--- config.mk ---
export PLATFORM = asap7
export DESIGN_NAME = cpu_stat_counter
export DESIGN_NICKNAME = d
export VERILOG_FILES = /design/src/rtl/cpu_stat_counter.sv
export SDC_FILE = /design/constraint.sdc
export NUM_CORES = 1
export LEC_CHECK = 0
export ABC_AREA = 1
export BUFFER_PORTS_ARGS = -buffer_cell BUFx2_ASAP7_75t_R
export CAP_MARGIN = 15
export CORE_MARGIN = 0.75
export CORE_UTILIZATION = 47
export CORNER = TC
export CTS_CLUSTER_DIAMETER = 30
export DETAILED_ROUTE_END_ITERATION = 6
export PLACE_DENSITY_LB_ADDON = 0.1
export SLEW_MARGIN = 25
export SYNTH_ARGS = -nofsm -noshare
export SYNTH_HDL_FRONTEND = slang
export SYNTH_SLANG_ARGS = --single-unit
--- constraint.sdc ---
# times in ps, capacitances in fF
create_clock -name clk -period 955 [get_ports clk]
set_input_delay 95.5 -clock clk [delete_from_list [all_inputs] [get_ports clk]]
set_output_delay 95.5 -clock clk [all_outputs]
set_load 5 [all_outputs]
--- src/rtl/cpu_stat_counter.sv ---
// ---------------------------------------------------------------------------
// cpu_stat_counter
//
// Performance-statistics unit for the pipelined MIPS CPU. It tracks the
// run/halt status of the CPU and counts, while running:
//   - executed cycles,
//   - retired unconditional jumps (j/jal/jr),
//   - taken conditional branches,
//   - inserted pipeline bubbles (stall or flush slots).
// Every counter saturates at MAX_COUNT so the downstream 8-digit BCD display
// never shows a wrapped value. The counters are plain unsigned binary.
//
// Parameters:
//   WIDTH      - width of every counter output
//   MAX_COUNT  - saturation ceiling of every counter
//
// Ports:
//   clk                 - system clock
//   rst                 - asynchronous active-high reset (state RUN, counts 0)
//   halt                - pulse: halt instruction retired in WB (RUN -> HALTED)
//   go                  - pulse: debounced run button (HALTED -> RUN)
//   clr                 - synchronous clear of all counters, state untouched
//   jmp_retire          - unconditional jump retired this cycle
//   br_taken            - conditional branch resolved taken this cycle
//   bubble              - pipeline bubble inserted this cycle
//   running             - high while in RUN; drives the pipeline enable
//   total_cycles        - cycles spent in RUN
//   uncondi_branch_num  - retired unconditional jumps
//   condi_branch_num    - taken conditional branches
//   bubble_num          - inserted bubbles
// ---------------------------------------------------------------------------
module cpu_stat_counter #(
  parameter int unsigned      WIDTH     = 32,
  parameter logic [WIDTH-1:0] MAX_COUNT = WIDTH'(99_999_999)
) (
  input  logic             clk,
  input  logic             rst,
  input  logic             halt,
  input  logic             go,
  input  logic             clr,
  input  logic             jmp_retire,
  input  logic             br_taken,
  input  logic             bubble,
  output logic             running,
  output logic [WIDTH-1:0] total_cycles,
  output logic [WIDTH-1:0] uncondi_branch_num,
  output logic [WIDTH-1:0] condi_branch_num,
  output logic [WIDTH-1:0] bubble_num
);

  // -------------------------------------------------------------------------
  // Run/halt FSM
  // -------------------------------------------------------------------------
  typedef enum logic [0:0] {
    StRun    = 1'b0,
    StHalted = 1'b1
  } state_e;

  state_e state_q, state_d;

  always_ff @(posedge clk or posedge rst) begin
    if (rst) begin
      state_q <= StRun;
    end else begin
      state_q <= state_d;
    end
  end

  // Only the input that can leave the current state is looked at, so a
  // simultaneous halt+go resolves to "halt" in RUN and "go" in HALTED.
  always_comb begin
    state_d = state_q;
    unique case (state_q)
      StRun:    if (halt) state_d = StHalted;
      StHalted: if (go)   state_d = StRun;
    endcase
  end

  // Pure state decode: no combinational path from any input.
  always_comb begin
    running = (state_q == StRun);
  end

  // -------------------------------------------------------------------------
  // Saturating event counters
  // -------------------------------------------------------------------------
  localparam int unsigned NumCnt = 4;
  localparam int unsigned IdxTotal  = 0;
  localparam int unsigned IdxJump   = 1;
  localparam int unsigned IdxBranch = 2;
  localparam int unsigned IdxBubble = 3;

  logic [NumCnt-1:0] cnt_evt;
  logic [WIDTH-1:0]  cnt_q [NumCnt];
  logic [WIDTH-1:0]  cnt_d [NumCnt];

  // The cycle counter treats every RUN cycle as an event.
  always_comb begin
    cnt_evt            = '0;
    cnt_evt[IdxTotal]  = 1'b1;
    cnt_evt[IdxJump]   = jmp_retire;
    cnt_evt[IdxBranch] = br_taken;
    cnt_evt[IdxBubble] = bubble;
  end

  // Clear beats increment; increments only in RUN and only below the ceiling.
  // The "<" compare also pins a counter that somehow sits above the ceiling.
  always_comb begin
    for (int i = 0; i < NumCnt; i++) begin
      cnt_d[i] = cnt_q[i];
      if (clr) begin
        cnt_d[i] = '0;
      end else if (running && cnt_evt[i] && (cnt_q[i] < MAX_COUNT)) begin
        cnt_d[i] = cnt_q[i] + WIDTH'(1);
      end
    end
  end

  always_ff @(posedge clk or posedge rst) begin
    if (rst) begin
      for (int i = 0; i < NumCnt; i++) begin
        cnt_q[i] <= '0;
      end
    end else begin
      for (int i = 0; i < NumCnt; i++) begin
        cnt_q[i] <= cnt_d[i];
      end
    end
  end

  always_comb begin
    total_cycles       = cnt_q[IdxTotal];
    uncondi_branch_num = cnt_q[IdxJump];
    condi_branch_num   = cnt_q[IdxBranch];
    bubble_num         = cnt_q[IdxBubble];
  end

endmodule

# [After elaboration in Yosys (flattened, before gate mapping)]
# Cells that the tools add are included.
# W data, S select, Z words.
[op_classes] n_addsub=4 magnitude_cmp=4 mux=11 bitwise_logic=1 n_reduce_logical=11
[op_table] cell="$mux W32" n=8
[op_table] cell="$add A32 B1 Y32 const B" n=4
[op_table] cell="$lt A32 B27 Y1 const B" n=4
[op_table] cell="$reduce_bool A2 Y1" n=4
[op_table] cell="$logic_and A1 B1 Y1" n=7
[op_table] cell="$mux W1" n=2
[op_table] cell="$pmux W1 S2" n=1
[op_table] cell="$not A1 Y1" n=1
[totals] ff_bits=129 input_bits=8 word_cells=36

# [Logic depth before layout (Yosys ltp)]
# Gate-level depths: netlist (run 1).
[depth] ltp_word=5 depth_mapped=10

# [Least setup slack after synthesis (run 1)]
# Ideal clock, no wire load.
[synth_timing] kind="reg2reg" from="register state_q" to="register cnt_q, in the netlist condi_branch_num[15]" setup_ps=20.4 t_arrival_ps=290.2 required_ps=934.6 slack_ps=644.4 path_stages_with_launch=10 path_buffers=2 synth_period_minus_slack_ps=310.6 path_cell_list="DFFASRHQNx1 BUFx3 NAND2x1 AOI211x1 NAND2x1 AOI21x1 AOI21x1 BUFx12f NAND2x2 NAND2x2"
[synth_via] elab_chain_cells=4
[synth_lines] item="start, declared" line="59" rtl="state_e state_q, state_d;"
[synth_lines] item="start signal, assigned" line="63" rtl="state_q <= StRun;"
[synth_lines] item="start signal, assigned" line="65" rtl="state_q <= state_d;"
[synth_lines] item="$not A1 Y1"
[synth_lines] item="$logic_and A1 B1 Y1 (2 in a row)" line="113" rtl="end else if (running && cnt_evt[i] && (cnt_q[i] < MAX_COUNT)) begin"
[synth_lines] item="$reduce_bool A2 Y1 (no source line)"
[synth_lines] item="end signal, assigned by index" line="126" rtl="cnt_q[i] <= cnt_d[i];"
[synth_lines] item="end, declared" line="94" rtl="logic [WIDTH-1:0] cnt_q [NumCnt];"
# Every way passes these cells.
# A chain may end at the register's enable or synchronous reset.

# [Final worst setup path (run 1)]
[layout_timing] from="input port clr" to="register cnt_q, in the netlist condi_branch_num[15]"
[layout_via] elab_chain_cells=1
[layout_lines] item="start, declared" line="40" rtl="input logic clr,"
[layout_lines] item="$mux W32 or $reduce_bool A2 Y1 (tied branches)"
# Several ways; a longest one is shown, not always the timed one.

==> results of run 1 <==
-- final timing paths --
check                                     start                     to  cells after the start  slack [ps]
setup / recovery                            clr   condi_branch_num[15]                      9         487
min in group asynchronous                   rst  uncondi_branch_num[0]                      2          36
hold / removal                             halt                state_q                      2          28
max in group asynchronous                   rst         bubble_num[22]                      3         754
setup reg to reg                        state_q       total_cycles[16]                      8         531
hold reg to reg            condi_branch_num[31]   condi_branch_num[31]                      1          63
-- critical path, cell delays in order --
cell and delay, ps:
BUFx2 42, BUFx3 71, INVx4 77, BUFx3 52
BUFx16f 29, BUFx16f 35, AND3x1 31, NAND2x1 14
NAND2x2 12
-- state kept, by name, summed over array words and instances (netlist names) --
register and cells:
state_q 1, condi_branch_num 32, uncondi_branch_num 32, bubble_num 32
total_cycles 32
-- cell families (layout without fill, tap and decap cells) --
kind of cell	count (synthesis)	in the layout	synth area share
buffers and inverters	217	353	0.0803
AOI/OAI and AO/OA	199	199	0.148
and+or+nand+nor	627	627	0.400
DFF	129	129	0.322
xor gates and xnor gates	47	47	0.0496
other	1	129	0.000288
-- layout make-up --
class,instances,share of cell area
clock inverter,13,0.00846
timing repair buffer,149,0.0678
multi-input combinational,873,0.522
inverter,172,0.0456
sequential,129,0.281
clock buffer,19,0.0209
tap,132,0.0221
tie,129,0.0324
-- through the flow --
step / setup WS [ps] / area [um2] / power [mW]
6_report: 487 / 174 / 0.314
5_1_grt: 484 / 174 / 0.324
4_1_cts: 485 / 173 / 0.316
3_5_place_dp: 397 / 168 / 0.152
3_3_place_gp: 404 / 168 / 0.151
2_1_floorplan: 512 / 158 / 0.147
-- synthesized netlist by cell type, drive strengths merged --
library cell  number
NOR3              13
OA21               2
BUF               45
NAND3             32
OR3               11
OAI21            139
INV              172
AND2              46
AND3              23
OR4                4
NOR2             208
TIEHI              1
AOI21             23
AO21              32
DFFASRHQN        129
AOI211             3
AND4               5
XOR2              47
NAND2            285
-- power breakdown --
group | internal, mW | switching, mW | total [mW]
logic | 0.0130 | 0.0391 | 0.0523
clock network | 0.0861 | 0.0774 | 0.164
registers | 0.0926 | 0.00507 | 0.0977
total | 0.192 | 0.122 | 0.314
-- layer usage --
metal	GRT usage	wire length (um)
M2	0.222	1210
M3	0.196	1450
M4	0.0241	177
M5	0.0242	66
M6	0	0
M7	0	0
==> impl_metrics.json, run 1 <==
{
  "outcome": "completed",
  "share_of_the_synthesized_area_in_the_top_cell_type": 0.322,
  "fillerInstances": 1895,
  "fp.dieW_um": 19.5,
  "synth.yosys.seq_area_share": 0.322,
  "synthesis.area_um2": 152,
  "area_growth_from_synthesis_to_layout_pct": 14.6,
  "ctsHoldBuffers": 0,
  "clock_tree_from_tritoncts": "built",
  "cts.root.buffer_cell": "BUFx4",
  "buffer_ports.inserted": 136,
  "max-clock-path-buffers": 2,
  "rows": 66,
  "highest_achievable_clock_rate_ghz": 2.14,
  "fin_skew_ps": 5.91,
  "track_usage": 0.0957,
  "slew_headroom": 0.322,
  "cts_made_buffers": 17,
  "post_layout_nonfiller_instances": 1616,
  "finalCritPeriodShare": 0.490,
  "num_io_pins": 137,
  "detail_route.drc_violations": 0,
  "crit_arrival_ps": 529,
  "timing.critical_path.to_type": "register",
  "final_critical_path_required_period_ps": 468,
  "drv_cap": 0,
  "post-dp-hpwl_mm": 2.19,
  "cellPowerDensity_nw_per_um2": 1800,
  "clkLatencyLatePin_ps": 87,
  "timing.setup.critical_path_class": "in -> reg",
  "maximum_fanout_encountered_on_the_critical_timing_path": 39,
  "route.antenna.remaining_nets": 0,
  "startpoint_type_of_the_worst_setup_path": "input pin",
  "rsz0062_at_grt": "no",
  "layout_commonest_cell": "NAND2x1",
  "place.detailed.instances": 1582,
  "via_per_inst": 6.45,
  "netlist-cell-type-count": 27,
  "cp.required_ps": 1016,
  "floorplan.die_area_um2": 379,
  "routed_wl_mm": 2.91,
  "drive_gt1_frac": 0.231,
  "grt_max_degree": 74,
  "cellLeakagePower_nw": 137,
  "num_vias": 10431,
  "initial_core_util": 0.476,
  "peakVddDrop_mv": 0.939,
  "utilization": 0.545,
  "core-area_um2": 319,
  "total_neg_setup_slack_ps": 0,
  "ys_seq_elements": 129,
  "area_taken_by_multi_input_logic_gates_um2": 90.8,
  "number_of_global_route_vias_before_repair": 9756,
  "netlist.top_cell.by_area": "DFFASRHQNx1",
  "grt_first_pass_wirelength_mm": 4.73,
  "fin_hold_ws_ps": 28.0,
  "leading_cell_types_in_the_layout_fill_and_taps_excluded": "250 x NAND2x1, 201 x NOR2x1, 148 x INVx1",
  "drt_iter0_markers": 185,
  "cts.htree.levels": 4,
  "synth_cells": 1220,
  "area.sequential_um2": 48.9,
  "worstHoldPathType": "in -> reg",
  "finalSetupViolations": 0,
  "drt_pre_antenna_iters": 3,
  "count_of_pins_over_their_slew_limit": 0,
  "finalNetCount": 1479,
  "grt_overflow": 0,
  "diodes": 0,
  "yosysWarnings": 1,
  "timing.final.hold_violations": 0,
  "cts.sink_count": 129,
  "synth_top_cells_by_area": "DFFASRHQNx1 32%, NAND2x1 14%, NOR2x1 12%",
  "count_of_instances_resized_after_the_clock_tree_is_built": 0,
  "worst-slew-pin-transition_ps": 217,
  "cts_setup_buffers": 0,
  "clock_transition_time_at_the_flip_flop_clock_pins_of_the_worst_setup_and_hold_paths_ps": 16,
  "avgRoutedWirePerCell_um": 1.80,
  "floorplan.die.height_um": 19.5,
  "syn_avg_cell_area_um2": 0.125,
  "finalWeightedCongestion": 0.559
}
Note: power is estimated with default switching activity, not from simulation.
==> inputs of run 2 (changes only) <==
==> constraint.sdc (replaced) <==
# times in ps, capacitances in fF
create_clock -name clk -period 388 [get_ports clk]
set_input_delay 38.8 -clock clk [delete_from_list [all_inputs] [get_ports clk]]
set_output_delay 38.8 -clock clk [all_outputs]
set_load 5 [all_outputs]
==> impl_metrics.json, run 2 (synthesis gave the netlist of run 1 again) <==
{
  "startpoint_type_of_the_worst_setup_path": "register",
  "track_usage": 0.0960,
  "via_per_inst": 6.39,
  "num_io_pins": 137,
  "total_stage_count_of_the_critical_path": 8,
  "grt_max_degree": 64,
  "routed_wl_mm": 2.93,
  "max-clock-path-buffers": 2,
  "grt_first_pass_wirelength_mm": 4.75,
  "num_vias": 10401,
  "maximum_fanout_encountered_on_the_critical_timing_path": 50,
  "timing.final.hold_violations": 0,
  "leading_cell_types_in_the_layout_fill_and_taps_excluded": "250 x NAND2x1, 201 x NOR2x1, 148 x INVx1",
  "timing.critical_path.slowest_stage_cell": "DFFASRHQNx1",
  "final_critical_path_required_period_ps": 335,
  "fin_total_pwr_uw": 808,
  "post_layout_nonfiller_instances": 1627,
  "highest_achievable_clock_rate_ghz": 2.99,
  "rsz0062_at_grt": "no",
  "crit_arrival_ps": 410,
  "number_of_global_route_vias_before_repair": 9838,
  "clkLatencyLatePin_ps": 86,
  "cellLeakagePower_nw": 139,
  "timing.critical_path.buf_inv": 1,
  "route.antenna.remaining_nets": 0,
  "finalCritPeriodShare": 0.863,
  "initial_core_util": 0.476,
  "layout_commonest_cell": "NAND2x1",
  "finalSetupViolations": 0,
  "cellPowerDensity_nw_per_um2": 4610,
  "worst-slew-pin-transition_ps": 152,
  "finish.instance_area_um2": 175,
  "rows": 66,
  "buffer_ports.inserted": 136,
  "worst_path_largest_cell_delay_ps": 77,
  "detail_route.drc_violations": 0,
  "cts.sink_count": 129,
  "drv_cap": 0,
  "worstHoldPathType": "in -> async",
  "cp.required_ps": 464,
  "outcome": "completed",
  "fillerInstances": 1887,
  "crit_path_frequent_cell": "AOI21x1",
  "drt_iter0_markers": 185,
  "fin_skew_ps": 6.46,
  "count_of_pins_over_their_slew_limit": 0,
  "count_of_instances_resized_after_the_clock_tree_is_built": 0,
  "place.detailed.instances": 1589,
  "fp.dieW_um": 19.5,
  "peakVddDrop_mv": 2.89,
  "cp_cell_sequence": "NOR2x1 -> NAND2x2 -> NOR3x1 -> AOI21x1 -> AOI21x1 -> BUFx6f -> NAND2x1 -> OAI21x1",
  "diodes": 0,
  "clock_transition_time_at_the_flip_flop_clock_pins_of_the_worst_setup_and_hold_paths_ps": 15,
  "finalNetCount": 1490,
  "timing.setup.critical_path_class": "reg -> reg",
  "timing.reg2reg.worst_path_depth": 8,
  "clock_tree_from_tritoncts": "built",
  "finalWeightedCongestion": 0.562,
  "cts.htree.levels": 4,
  "utilization": 0.548,
  "drt_pre_antenna_iters": 2,
  "post-dp-hpwl_mm": 2.24,
  "floorplan.die.height_um": 19.5,
  "core-area_um2": 319,
  "grt_overflow": 0,
  "area_growth_from_synthesis_to_layout_pct": 15.3,
  "cp_top_family": "simple AND/OR/NAND/NOR gates",
  "avgRoutedWirePerCell_um": 1.80,
  "cts_made_buffers": 17,
  "drive_gt1_frac": 0.237,
  "dpl_cell_area_um2": 169,
  "total_neg_setup_slack_ps": 0,
  "cts.root.buffer_cell": "BUFx4",
  "slew_headroom": 0.527,
  "ctsHoldBuffers": 6,
  "timing.critical_path.to_type": "register",
  "floorplan.die_area_um2": 379,
  "cts_setup_buffers": 0
}
[run 2: changes by cell type in the layout (fill, tap and decap cells not counted), sizes merged]
| cell | before | now |
|---|---|---|
| BUF | 168 | 187 |
| CKINVDC | 1 | 0 |
| INV | 184 | 177 |
[run 2: where the power goes]
group	internal (mW)	total (mW)	switching [mW]
sequential	0.228	0.240	0.0121
combinational	0.0332	0.131	0.0972
clock	0.270	0.438	0.168
total	0.531	0.808	0.277
[run 2: worst paths after layout]
path	to	slack, ps	startpoint
min in group clk	condi_branch_num[26]	11	clr
worst min-delay path	condi_branch_num[22]	4	rst
max in group asynchronous	total_cycles[7]	266	rst
worst max-delay path	uncondi_branch_num[20]	53	uncondi_branch_num[21]
worst max register to register	uncondi_branch_num[20]	53	uncondi_branch_num[21]
worst min register to register	bubble_num[30]	63	bubble_num[30]
[run 2: routing by layer]
metal  GRT usage  vias up  part of all wire  wire [um]
M7             0        -                 0          0
M4        0.0237       90             0.065        191
M1             -     4146                 -          -
M2         0.228     5790              0.42       1230
M6             0        0                 0          0
M3         0.193      373              0.49       1430
M5        0.0242        2             0.026         75
[run 2: final cells by class]
class | count | area (um2) | area share
Multi-Input combinational cell | 873 | 90.8 | 0.518
Sequential cell | 129 | 48.9 | 0.279
Timing Repair Buffer | 160 | 12.6 | 0.0717
Inverter | 172 | 7.95 | 0.0454
Tie cell | 129 | 5.64 | 0.0322
Clock buffer | 27 | 5.06 | 0.0289
Tap cell | 132 | 3.85 | 0.0220
Clock inverter | 5 | 0.423 | 0.00241
[run 2: per-stage QoR]
step | worst slack, ps | hold WS [ps]
detailed placement | 73.2 | 63.3
global route | 44.6 | 1.73
finish | 53.3 | 3.71
floorplan | 1.87 | 45.9
global placement | 76.7 | 61.8
CTS | 67.7 | 1.76
[run 2: tightest hold or removal path, cell delays in order]
cell and delay [ps]:
BUFx2 15, BUFx2 20, INVx4 53
==> inputs of run 3 (changes only) <==
--- a/config.mk
+++ b/config.mk
@@ -14,6 +14,7 @@
 export CTS_CLUSTER_DIAMETER = 30
 export DETAILED_ROUTE_END_ITERATION = 6
 export PLACE_DENSITY_LB_ADDON = 0.1
+export RECOVER_POWER = 100
 export SLEW_MARGIN = 25
 export SYNTH_ARGS = -nofsm -noshare
 export SYNTH_HDL_FRONTEND = slang
==> impl_metrics.json, run 3 (synthesis gave the netlist of run 1 again) <==
{
  "outcome": "finished, violations left",
  "failed_checks": "capacitance limit, slew limit",
  "area_taken_by_multi_input_logic_gates_um2": 90.2,
  "worst-slew-pin-transition_ps": 554,
  "highest_achievable_clock_rate_ghz": 2.86,
  "fin_total_pwr_uw": 804,
  "detail_route.drc_violations": 0,
  "timing.final.hold_violations": 0,
  "hold-path-endpoint": "condi_branch_num[26]",
  "clock_transition_time_at_the_flip_flop_clock_pins_of_the_worst_setup_and_hold_paths_ps": 16,
  "diodes": 0,
  "rows": 66,
  "fp.dieW_um": 19.5,
  "cp.required_ps": 453,
  "timing.reg2reg.worst_path_depth": 8,
  "avgRoutedWirePerCell_um": 1.80,
  "finish.instance_area_um2": 174,
  "worstHoldPathType": "in -> reg",
  "finalSetupViolations": 0,
  "fin_hold_ws_ps": 10.6,
  "max-clock-path-buffers": 2,
  "route.antenna.remaining_nets": 0,
  "routed_wl_mm": 2.93,
  "min_delay_path_depth": 3,
  "floorplan.die_area_um2": 379,
  "ff2ff_setup_slack_ps": 39,
  "slew_headroom": -0.730,
  "r2r-start": "condi_branch_num[0]",
  "count_of_instances_resized_after_the_clock_tree_is_built": 0,
  "grt_first_pass_wirelength_mm": 4.75,
  "finalCritPeriodShare": 0.901,
  "layout_commonest_cell": "NAND2x1",
  "area_growth_from_synthesis_to_layout_pct": 14.6,
  "num_io_pins": 137,
  "clkLatencyLatePin_ps": 87,
  "min-delay-start": "clr",
  "drt_pre_antenna_iters": 2,
  "initial_core_util": 0.476,
  "final_critical_path_required_period_ps": 349,
  "drive_gt1_frac": 0.215,
  "core-area_um2": 319,
  "m2Wirelength_mm": 1.23,
  "floorplan.die.height_um": 19.5,
  "finalNetCount": 1490,
  "via_per_inst": 6.40,
  "num_vias": 10406,
  "cts_made_buffers": 17,
  "cellPowerDensity_nw_per_um2": 4620,
  "timing.rr.end": "condi_branch_num[15]",
  "buffer_ports.inserted": 136,
  "finalWeightedCongestion": 0.562,
  "track_usage": 0.0960,
  "drt_iter0_markers": 195,
  "count_of_pins_over_their_slew_limit": 64,
  "area.sequential_um2": 48.9,
  "wl_m3_mm": 1.44,
  "peakVddDrop_mv": 2.89,
  "grt_overflow": 0,
  "maximum_fanout_encountered_on_the_critical_timing_path": 32,
  "leading_cell_types_in_the_layout_fill_and_taps_excluded": "256 x NAND2x1, 205 x NOR2x1, 171 x INVx1",
  "crit_arrival_ps": 415,
  "cts.sink_count": 129,
  "number_of_global_route_vias_before_repair": 9838,
  "dpl_cell_area_um2": 169,
  "clock_tree_from_tritoncts": "built",
  "fin_skew_ps": 6.60,
  "cellLeakagePower_nw": 137,
  "grt_max_degree": 64,
  "fillerInstances": 1900,
  "rsz0062_at_grt": "no",
  "drv_cap": 1,
  "cts.htree.levels": 4,
  "total_neg_setup_slack_ps": 0,
  "m4_length_um": 188,
  "timing.critical_path.to_type": "register",
  "post-dp-hpwl_mm": 2.24,
  "timing.setup.critical_path_class": "reg -> reg",
  "startpoint_type_of_the_worst_setup_path": "register",
  "cts.root.buffer_cell": "BUFx4"
}
-- run 3: cell types whose count changed in the layout (fill, tap and decap cells not counted) --
cell	delta
BUFx3	-4
INVx4	-1
BUFx10	-1
NAND2x1	+6
INVx1	+23
INVx2	-21
BUFx2	+4
NOR2x1	+4
INVx3	-1
BUFx4f	+1
NOR2x2	-4
NAND2x2	-6
-- run 3: area by class of cell --
cell class / count / share of cell area
tap: 132 / 0.0221
inverter: 172 / 0.0435
clock inverter: 5 / 0.00243
clock buffer: 27 / 0.0291
tie: 129 / 0.0324
sequential: 129 / 0.281
multi-input combinational: 873 / 0.518
timing repair buffer: 160 / 0.0714
-- run 3: metal layers --
layer,vias to the layer above,GRT usage
M6,0,0
M1,4146,-
M5,2,0.0242
M4,92,0.0237
M3,364,0.193
M2,5802,0.228
M7,-,0
-- run 3: where the power goes --
group	internal [mW]	total [mW]	leakage [nW]	switching, mW
clock network	0.270	0.437	7.90	0.168
logic	0.0323	0.129	111	0.0965
registers	0.228	0.238	18.3	0.0100
-- run 3: how the worst max path moves through the flow --
stage / endpoint / depth (start not counted) / startpoint
after floorplan: bubble_num[0] / 1 / rst
after global placement: condi_branch_num[16] / 7 / condi_branch_num[22]
after detailed placement: bubble_num[24] / 8 / state_q
after CTS: bubble_num[14] / 8 / bubble_num[20]
after global routing: condi_branch_num[15] / 8 / condi_branch_num[0]
final: condi_branch_num[15] / 8 / condi_branch_num[0]
-- run 3: per-stage QoR --
stage / setup WS (ps) / cells / util
after detailed placement: 73.2 / 1589 / 0.530
after global routing: 28.9 / 1627 / 0.545
final: 38.5 / 1627 / 0.545
after global placement: 76.7 / 1589 / 0.530
after CTS: 67.7 / 1627 / 0.548
after floorplan: 1.87 / 1348 / -
-- run 3: worst max-delay path: stages (launching register included) --
cell and delay, ps:
DFFASRHQNx1 75, NOR2x1 33, NAND2x1 32, OAI21x1 29, NAND3x1 20, AOI21x1 20, BUFx6f 44, NAND2x1 28
NAND2x2 18
-- run 3: timing repair --
item | CTS | global route
hold endpoints to repair | 64 | 0
setup buffers | 0 | 0
hold buffers | 6 | 0
